$ cat config.mk
export PLATFORM = ihp-sg13g2
export DESIGN_NAME = seq_mul32
export DESIGN_NICKNAME = d
export VERILOG_FILES = /design/src/rtl/seq_mul32.sv
export SDC_FILE = /design/constraint.sdc
export NUM_CORES = 1
export LEC_CHECK = 0
export ABC_AREA = 1
export CORE_MARGIN = 24
export CORE_UTILIZATION = 30
export CTS_BUF_LIST = sg13g2_buf_4 sg13g2_buf_8
export CTS_CLUSTER_SIZE = 5
export DETAILED_ROUTE_END_ITERATION = 10
export DONT_BUFFER_PORTS = 1
export SLEW_MARGIN = 20
export SYNTH_ARGS = -nofsm -noshare
export SYNTH_HDL_FRONTEND = slang
export SYNTH_SLANG_ARGS = --single-unit
$ cat constraint.sdc
create_clock -name clk -period 8.5 [get_ports clk]
set_input_delay 0.85 -clock clk [delete_from_list [all_inputs] [get_ports clk]]
set_output_delay 0.85 -clock clk [all_outputs]
set_load 0.01 [all_outputs]
$ cat src/rtl/seq_mul32.sv
// Multi-cycle RV32M multiplier (MUL/MULH/MULHSU/MULHU): shift-and-add over 32 cycles
// through a 32-bit ripple-carry adder, followed by an optional two's-complement fix-up.
module seq_mul32 #(
    parameter int XLEN = 32
) (
    input  logic            clk,
    input  logic            rst,
    input  logic            start,
    input  logic [1:0]      op,
    input  logic [XLEN-1:0] a,
    input  logic [XLEN-1:0] b,
    input  logic            flush,
    output logic [XLEN-1:0] result,
    output logic            busy,
    output logic            done
);

    typedef enum logic [1:0] {IDLE, CALC, FIX, DONE} state_t;

    state_t            state_reg, state_next;
    logic [XLEN-1:0]   acc_hi_reg, prod_lo_reg, mag_a_reg, result_reg;
    logic [4:0]        count_reg;
    logic              neg_reg;
    logic [1:0]        op_reg;

    logic              a_signed, b_signed;
    logic [XLEN-1:0]   mag_a, mag_b;
    logic [XLEN-1:0]   add_x, add_y, add_sum, hi_neg;
    logic              add_cin, add_cout;
    logic [XLEN:0]     carry;

    // Sign is only honoured for the operands the selected op treats as signed.
    assign a_signed = ((op == 2'b01) || (op == 2'b10)) && a[XLEN-1];
    assign b_signed = (op == 2'b01) && b[XLEN-1];
    assign mag_a    = a_signed ? (~a + {{(XLEN-1){1'b0}}, 1'b1}) : a;
    assign mag_b    = b_signed ? (~b + {{(XLEN-1){1'b0}}, 1'b1}) : b;

    // Shared adder: partial-product accumulate in CALC, low-word increment in FIX.
    always_comb begin
        add_x   = acc_hi_reg;
        add_y   = prod_lo_reg[0] ? mag_a_reg : '0;
        add_cin = 1'b0;
        if (state_reg == FIX) begin
            add_x   = ~prod_lo_reg;
            add_y   = '0;
            add_cin = 1'b1;
        end
    end

    assign carry[0] = add_cin;
    generate
        for (genvar gi = 0; gi < XLEN; gi++) begin : g_ripple
            assign add_sum[gi]  = add_x[gi] ^ add_y[gi] ^ carry[gi];
            assign carry[gi+1]  = (add_x[gi] & add_y[gi]) | (add_x[gi] & carry[gi])
                                | (add_y[gi] & carry[gi]);
        end
    endgenerate
    assign add_cout = carry[XLEN];

    // High word of the negated product absorbs the carry out of the low word.
    assign hi_neg = ~acc_hi_reg + {{(XLEN-1){1'b0}}, add_cout};

    always_comb begin
        state_next = state_reg;
        case (state_reg)
            IDLE: if (start && !flush) state_next = CALC;
            CALC: begin
                if (flush)                  state_next = IDLE;
                else if (count_reg == 5'd31) state_next = FIX;
            end
            FIX:  state_next = flush ? IDLE : DONE;
            DONE: state_next = IDLE;
            default: state_next = IDLE;
        endcase
    end

    always_ff @(posedge clk) begin
        if (rst) begin
            state_reg   <= IDLE;
            acc_hi_reg  <= '0;
            prod_lo_reg <= '0;
            mag_a_reg   <= '0;
            result_reg  <= '0;
            count_reg   <= '0;
            neg_reg     <= 1'b0;
            op_reg      <= 2'b00;
        end else begin
            state_reg <= state_next;
            case (state_reg)
                IDLE: if (start && !flush) begin
                    op_reg      <= op;
                    mag_a_reg   <= mag_a;
                    prod_lo_reg <= mag_b;
                    acc_hi_reg  <= '0;
                    count_reg   <= '0;
                    neg_reg     <= a_signed ^ b_signed;
                end
                CALC: if (!flush) begin
                    {acc_hi_reg, prod_lo_reg} <= {add_cout, add_sum, prod_lo_reg[XLEN-1:1]};
                    count_reg                 <= count_reg + 5'd1;
                end
                FIX: if (!flush) begin
                    if (op_reg == 2'b00) result_reg <= neg_reg ? add_sum : prod_lo_reg;
                    else                 result_reg <= neg_reg ? hi_neg  : acc_hi_reg;
                end
                default: ;
            endcase
        end
    end

    assign busy   = (state_reg == CALC) || (state_reg == FIX);
    assign done   = (state_reg == DONE);
    assign result = result_reg;

endmodule

==> reports/metrics.cfg, run 1 <==
[outcome]
outcome=complete, but fails checks
violations=fanout limit

[clock_tree]
clock_sinks=138
clk_path_buf_depth=3
clk_pin_slew_ns=0.03
cts_tree=done
cts-root-buf=buf_8
cts_setup_buffers=0
cts_buffers=49
htreeDepth=5
postCtsHoldBufs=0
post_cts_resized=0
clock_latency_ns=0.31

[floorplanning]
dieWidth_um=293.3
ioPinCount=104
num_tap_cells=0
rows=64
design.die.area_um2=86020
core_um2=59340
start_util_pct=30.42
die_h_um=293.3

[worst_setup_path]
ff2ff_setup_slack_ns=1.12
cp_data_required_time_ns=8.68
rr_endpoint=result[31]
crit_path_end_kind=flop
arrival_ns=7.56
cp_num_buf_inv=1
crit_path_max_incr_delay_ns=0.27
cp-startpoint=state_reg[1]
timing.rr.start=state_reg[1]
setup.worst_path.start_class=flop
path_delay_family=simple AND/OR/NAND/NOR gates
worst-setup-path-type=flop to flop
path_max_fanout=7
r2r_cells=75
crit_slowest_cell=nand4_1

[yosys]
ys.warnings.count=1
ys_ff_latch=138
syn_area_per_cell_um2=12.30
synth_xor_xnor_area_share_pct=6.031
synthMuxAreaShare_pct=0
synth_compound_area_share_pct=22.39
netlist_instances=1467
synth_comb_area_leader=simple AND/OR/NAND/NOR gates
synth_area_leaders=dfrbpq_1 37%, a21oi_1 12%, nand2_1 12%
synth.distinct_cells=28
ys_seq_area_share_pct=37.45
synth_largest_area_cell=dfrbpq_1
yosysTopAreaCellShare_pct=37.45
syn_area_um2=18050
synth_simple_gate_area_share_pct=26.04

[route]
avgViaCountPerCell=5.901
ant_nets=0
drt_iter0_markers=486
post_drt_wl_per_cell_um=25.88
drc_errors=0
wl_mm=43.49
first_pass_iters=5
vias=9914

[power_and_ir_drop]
ir_worst_vdd_mv=1.952
power_frac_comb_pct=10.4
powerDensity_nw_per_um2=87.28
power_leakage_nw=2494
p_int_w=0.001404
power_switching_w=0.0003691
sw_frac_of_total_pct=20.78
seqPwrFrac_pct=52.8
clock_power_share_pct=36.8

[placement]
port_buffers=0
place_hpwl_mm=35.49
place.gp.congestion=0.4958

[cells_and_area]
final_util_pct=34.29
num-nets-final=1742
drive_gt1_share_pct=5.179
multiInputGateArea_um2=9829
antenna_cells=0
n_fill_cell=4009
seq_area_um2=6760
area_growth_pct=12.73

[global_routing]
antenna_found_initial=0
grt_pass1_vias=9692
grt_overflow=0
grt_max_degree=77
grt_pass1_wl_mm=65.12
grt.total_usage_pct=6.572

[timing]
setup_violations=0
max_freq_mhz=135.5
slew_headroom_pct=86.78
drv_fanout=1
finClkSkew_ns=0.008342
finalMaxSlewViolations=0
rsz0062_at_grt=false
hold_viol=0
period_minus_slack_ns=7.379
period_share_pct=86.81
worstMarginPinSlew_ns=0.3315
holdWs_ns=0.2858
setup_tns_ns=0

[hold_path]
hold_path_startpoint=count_reg[2]
whs_path_depth=2
holdPathEnd=count_reg[2]
min_path_type=flop to flop

[flow_run]
maxCapViolations=0

-- worst min-delay path: stages, from the launching register on --
cell and delay, ns:
dfrbpq_1 0.17, a21oi_1 0.04, nor3_1 0.03
-- per-stage QoR --
stage / cell area (um^2) / power [W] / cells / setup slack (ns)
after global placement: 19140 / 0.001126 / 1621 / 1.519
after floorplan: 19040 / 0.001075 / 1604 / 2.423
final: 20350 / 0.001776 / 1680 / 1.121
after CTS: 20350 / 0.001778 / 1680 / 1.160
after detailed placement: 19140 / 0.001128 / 1621 / 1.196
after global routing: 20350 / 0.001838 / 1680 / 0.2818
-- synth_stat cells --
cell type  instances
inv_2              1
nand2_2           33
nand3b_1          20
nor2b_1            3
buf_4              1
xnor2_1           26
inv_1            140
nand2_1          300
xor2_1            49
buf_2              4
nor2_1           104
a21oi_2            1
nor3_1            13
nor3_2             2
nand4_1            5
or3_1              1
nand3_1           79
buf_1             84
o21ai_1          194
a221oi_1           4
nand2b_2           1
buf_8              1
tiehi              1
nor4_1             3
a21oi_1          241
nand2b_1          16
a22oi_1            2
dfrbpq_1         138
-- cells in the final DEF, fill, tap and decap left out --
cell	Yosys	routed
dfrbpq_1	138	138
a21oi_1	241	241
nand3_1	79	79
nand2b_2	1	1
tiehi	1	138
xor2_1	49	49
a21oi_2	1	1
nand2_2	33	33
nor2_1	104	104
nand2b_1	16	16
xnor2_1	26	26
buf_8	1	49
nor3_1	13	13
inv_2	1	1
buf_1	84	107
inv_1	140	150
a22oi_1	2	2
nor2b_1	3	3
or3_1	1	1
nor3_2	2	2
nand4_1	5	5
a221oi_1	4	4
nor4_1	3	3
nand3b_1	20	20
o21ai_1	194	194
nand2_1	300	300
-- power groups by stage --
stage          Combinational [W]  Sequential [W]  Clock (W)
6_report                0.000186        0.000937   0.000653
5_1_grt                 0.000209        0.000940   0.000689
4_1_cts                 0.000184        0.000938   0.000656
3_5_place_dp            0.000183        0.000945          0
3_3_place_gp            0.000181        0.000944          0
2_1_floorplan           0.000138        0.000937          0
-- worst max-delay path by stage --
stage / endpoint / slack (ns) / depth (start not counted)
after detailed placement: result[31] / 1.20 / 75
after floorplan: result[30] / 2.42 / 75
final: result[31] / 1.12 / 75
after global routing: result[31] / 0.28 / 75
after global placement: result[31] / 1.52 / 75
after CTS: result[31] / 1.16 / 75
-- cells by family after synthesis --
kind of cell	after synthesis
compound gates	442
xor+xnor	75
buf+inv	231
flops	138
other cells	1
simple gates	580
-- cell type report --
cell class / count / share of cell area [%]
clock buffers: 49 / 5.680
clock inverters: 10 / 0.2675
inverters: 141 / 3.781
multi-input cells: 1097 / 48.31
flip-flops and latches: 138 / 33.23
tie cells: 138 / 4.922
repair buffers: 107 / 3.817
-- per-layer routing --
metal   routed length [um]  track usage, %  vias to the layer above
Metal5                   0               0                        -
Metal4                1549         0.09009                        0
Metal3               18770           10.38                      201
Metal2               23170           16.44                     4512
Metal1                   -               -                     5201
Note: power is estimated with default switching activity, not from simulation.
==> inputs of run 2 (changes only) <==
- CTS_BUF_LIST: sg13g2_buf_4 sg13g2_buf_8 -> sg13g2_buf_2
==> reports/metrics.cfg, run 2 (synthesis results as in run 1) <==
[route]
avgViaCountPerCell=5.915
drc_errors=0
vias=9937
first_pass_iters=5
ant_nets=0
post_drt_wl_per_cell_um=25.92
wl_mm=43.55
drt_iter0_markers=502

[clock_tree]
clk_pin_slew_ns=0.06
clk_path_buf_depth=3
cts_tree=done
cts-root-buf=buf_2
htreeDepth=5
cts_setup_buffers=0
clock_latency_ns=0.44
clock_sinks=138
postCtsHoldBufs=0
post_cts_resized=0
cts_buffers=49

[global_routing]
grt_pass1_vias=9672
grt_pass1_wl_mm=65.19
antenna_found_initial=1
grt_overflow=0
grt_max_degree=77
grt.total_usage_pct=6.554

[timing]
slew_headroom_pct=85.86
worstMarginPinSlew_ns=0.3545
period_share_pct=87.03
hold_viol=0
rsz0062_at_grt=false
finClkSkew_ns=0.03221
drv_fanout=1
period_minus_slack_ns=7.397
max_freq_mhz=135.2
finalMaxSlewViolations=0
setup_tns_ns=0
setup_violations=0

[power_and_ir_drop]
power_switching_w=0.0003193
powerDensity_nw_per_um2=71.82
power_leakage_nw=2513
p_int_w=0.001088
seqPwrFrac_pct=65.9
sw_frac_of_total_pct=22.64
finalPower_w=0.001410
clock_power_share_pct=20.9
power_frac_comb_pct=13.2
ir_worst_vdd_mv=1.058

[outcome]
violations=fanout limit
outcome=complete, but fails checks

[worst_setup_path]
timing.rr.start=state_reg[1]
crit_path_end_kind=flop
r2r_cells=75
crit_path_max_incr_delay_ns=0.27
setup.worst_path.start_class=flop
arrival_ns=7.70
rr_endpoint=result[31]
cp_data_required_time_ns=8.81
cp-startpoint=state_reg[1]
cp-endpoint=result[31]
crit_slowest_cell=dfrbpq_1
worst-setup-path-type=flop to flop
path_max_fanout=7
ff2ff_setup_slack_ns=1.10

[placement]
place_area_um2=19140
port_buffers=0
place_hpwl_mm=35.49
placedCellCount=1621
place.gp.congestion=0.4958

[cells_and_area]
layout_commonest_cell=nand2_1
most-common-layout-cells=300 x nand2_1, 241 x a21oi_1, 194 x o21ai_1, 150 x inv_1
fin_area_um2=19640
instances_no_fill=1680
area_growth_pct=8.785
antenna_cells=0
drive_gt1_share_pct=5.179
num-nets-final=1742

[floorplanning]
die_h_um=293.3
num_tap_cells=0
start_util_pct=30.42
core_um2=59340
rows=64
dieWidth_um=293.3
ioPinCount=104
design.die.area_um2=86020

[hold_path]
min_path_type=flop to flop

[flow_run]
maxCapViolations=0

run 2: cell count changes in the layout (fill, tap and decap cells not counted):
cell / delta
buf_8: -49
buf_2: +49
run 2: power groups by stage:
| stage | registers, W | clock network (W) | logic [W] |
|---|---|---|---|
| CTS | 0.000929 | 0.000297 | 0.000185 |
| global placement | 0.000944 | 0 | 0.000181 |
| detailed placement | 0.000945 | 0 | 0.000183 |
| finish | 0.000929 | 0.000295 | 0.000186 |
| floorplan | 0.000937 | 0 | 0.000138 |
| global route | 0.000930 | 0.000330 | 0.000210 |
run 2: worst min path at each step:
stage | startpoint | slack [ns] | cells after the start | end
finish | count_reg[1] | 0.29 | 2 | count_reg[1]
global route | count_reg[2] | 0.31 | 2 | count_reg[2]
CTS | count_reg[2] | 0.30 | 2 | count_reg[2]
detailed placement | count_reg[2] | 0.28 | 2 | count_reg[2]
global placement | count_reg[1] | 0.28 | 2 | count_reg[1]
floorplan | count_reg[1] | 0.26 | 2 | count_reg[1]
run 2: through the flow:
step	utilization (%)	setup WS, ns	hold WS [ns]
after floorplan	-	2.423	0.2646
final	33.09	1.103	0.2940
after detailed placement	32.25	1.196	0.2794
after global routing	33.09	0.2722	0.3090
after CTS	33.09	1.157	0.2971
after global placement	32.25	1.519	0.2756
run 2: area by class of cell:
| type | instances | area, um^2 |
|---|---|---|
| fill | 4068 | 39700 |
| multi-input combinational | 1097 | 9829 |
| sequential | 138 | 6760 |
| tie | 138 | 1002 |
| timing repair buffer | 107 | 776.6 |
| inverter | 141 | 769.3 |
| clock buffer | 49 | 444.5 |
| clock inverter | 10 | 54.43 |
run 2: metal layers:
| layer | wire length (um) | vias up | global-route usage [%] |
|---|---|---|---|
| Metal3 | 18660 | 250 | 10.33 |
| Metal1 | - | 5186 | - |
| Metal2 | 23180 | 4495 | 16.47 |
| Metal4 | 1691 | 6 | 0.04505 |
| Metal5 | 15 | - | 0 |
run 2: critical path: cells and delay by family, from the launching register on:
family | cells | cell delay [ns]
buffers and inverters | 1 | 0.18
AND/OR/NAND/NOR | 72 | 6.67
flip-flops | 1 | 0.27
AO/OA/AOI/OAI | 2 | 0.12
==> inputs of run 3 (changes only) <==
- CORE_ASPECT_RATIO: not set -> 1.5
- CORE_UTILIZATION: 30 -> 55
- PLACE_DENSITY: not set -> 0.72
==> reports/metrics.cfg, run 3 (synthesis results as in run 1) <==
[cells_and_area]
layout_commonest_cell=nand2_1
instances_no_fill=1678
fin_area_um2=19620
drive_gt1_share_pct=5.185
most-common-layout-cells=300 x nand2_1, 241 x a21oi_1, 194 x o21ai_1, 150 x inv_1
antenna_cells=0
area_growth_pct=8.705
num-nets-final=1740

[worst_setup_path]
path_max_fanout=8
arrival_ns=7.62
cp_data_required_time_ns=8.80
worst-setup-path-type=flop to flop
crit_slowest_cell=nand4_1
crit_path_max_incr_delay_ns=0.30
crit_path_end_kind=flop
setup.worst_path.start_class=flop
timing.rr.start=state_reg[0]
cp_num_buf_inv=2
cp-startpoint=state_reg[0]
path_delay_family=simple AND/OR/NAND/NOR gates

[floorplanning]
num_tap_cells=0
design.die.area_um2=52870
start_util_pct=55.69
rows=58
die_h_um=269.9
core_um2=32410
ioPinCount=104
dieWidth_um=195.9

[route]
first_pass_iters=4
vias=9600
wl_mm=36.96
post_drt_wl_per_cell_um=22.02
ant_nets=0
drt_iter0_markers=428
top_layer=Metal4
wl_metal2_mm=17.80
drc_errors=0
wl_metal4_mm=1.151
wl_metal3_mm=18.01
avgViaCountPerCell=5.721

[clock_tree]
clk_pin_slew_ns=0.06
htreeDepth=5
clock_sinks=138
clock_latency_ns=0.44
cts_tree=done
clk_path_buf_depth=3
cts_buffers=49
postCtsHoldBufs=0
cts-root-buf=buf_2
cts_setup_buffers=0
post_cts_resized=0

[placement]
dp_worst_setup_slack_ns=1.192
place_hpwl_mm=29.57
port_buffers=0
place.gp.congestion=0.5202
placedCellCount=1619
place_area_um2=19120

[timing]
setup_violations=0
rsz0062_at_grt=false
finalMaxSlewViolations=0
worstMarginPinSlew_ns=0.4596
drv_fanout=1
hold_viol=0
finClkSkew_ns=0.03291
fin_ws_ns=1.181
setup_tns_ns=0
holdWs_ns=0.2938
max_freq_mhz=136.6
slew_headroom_pct=81.67
period_minus_slack_ns=7.319
period_share_pct=86.11

[global_routing]
grt_max_degree=77
grt_pass1_wl_mm=58.69
antenna_found_initial=0
grt.total_usage_pct=9.286
grt_overflow=0
grt_pass1_vias=9587

[hold_path]
min_path_type=flop to flop
hold_path_startpoint=count_reg[2]

[flow_run]
maxCapViolations=0

[power_and_ir_drop]
ir_worst_vdd_mv=2.034
powerDensity_nw_per_um2=71.50
power_leakage_nw=844.3

[outcome]
outcome=complete, but fails checks
violations=fanout limit

==> run 3: cell count changes in the layout (fill, tap and decap cells not counted) <==
cell   before  now
buf_1     107  105
==> run 3: cell type report <==
class	count	area, um^2
Clock inverter	10	54.43
Timing Repair Buffer	105	762.0
Inverter	141	769.3
Fill cell	1909	12790
Clock buffer	49	444.5
Multi-Input combinational cell	1097	9829
Tie cell	138	1002
Sequential cell	138	6760
==> run 3: final timing paths <==
| path | end | slack (ns) | depth (start not counted) |
|---|---|---|---|
| min | count_reg[2] | 0.29 | 2 |
| max reg2reg | result[30] | 1.18 | 75 |
| min reg2reg | count_reg[2] | 0.29 | 2 |
| max | result[30] | 1.18 | 75 |
==> run 3: per-stage QoR <==
step / utilization [%] / total power [W]
after floorplan: - / 0.001075
after global placement: 59.00 / 0.001119
after detailed placement: 59.00 / 0.001123
after CTS: 60.54 / 0.001402
after global routing: 60.54 / 0.001461
final: 60.54 / 0.001403
==> run 3: power breakdown <==
group          internal, W  switching [W]
sequential        0.000913      0.0000155
combinational    0.0000586       0.000123
clock             0.000117       0.000175
total              0.00109       0.000314
==> run 3: tightest hold or removal path: cells and delay by family (launching register included) <==
family | cells | cell delay (ns)
flip-flops | 1 | 0.19
AO/OA/AOI/OAI | 1 | 0.04
AND/OR/NAND/NOR | 1 | 0.03
==> run 3: layer usage <==
| layer | up-vias | global-route usage (%) |
|---|---|---|
| Metal5 | - | 0 |
| Metal4 | 0 | 0.09213 |
| Metal3 | 193 | 16.05 |
| Metal2 | 4213 | 21.56 |
| Metal1 | 5194 | - |
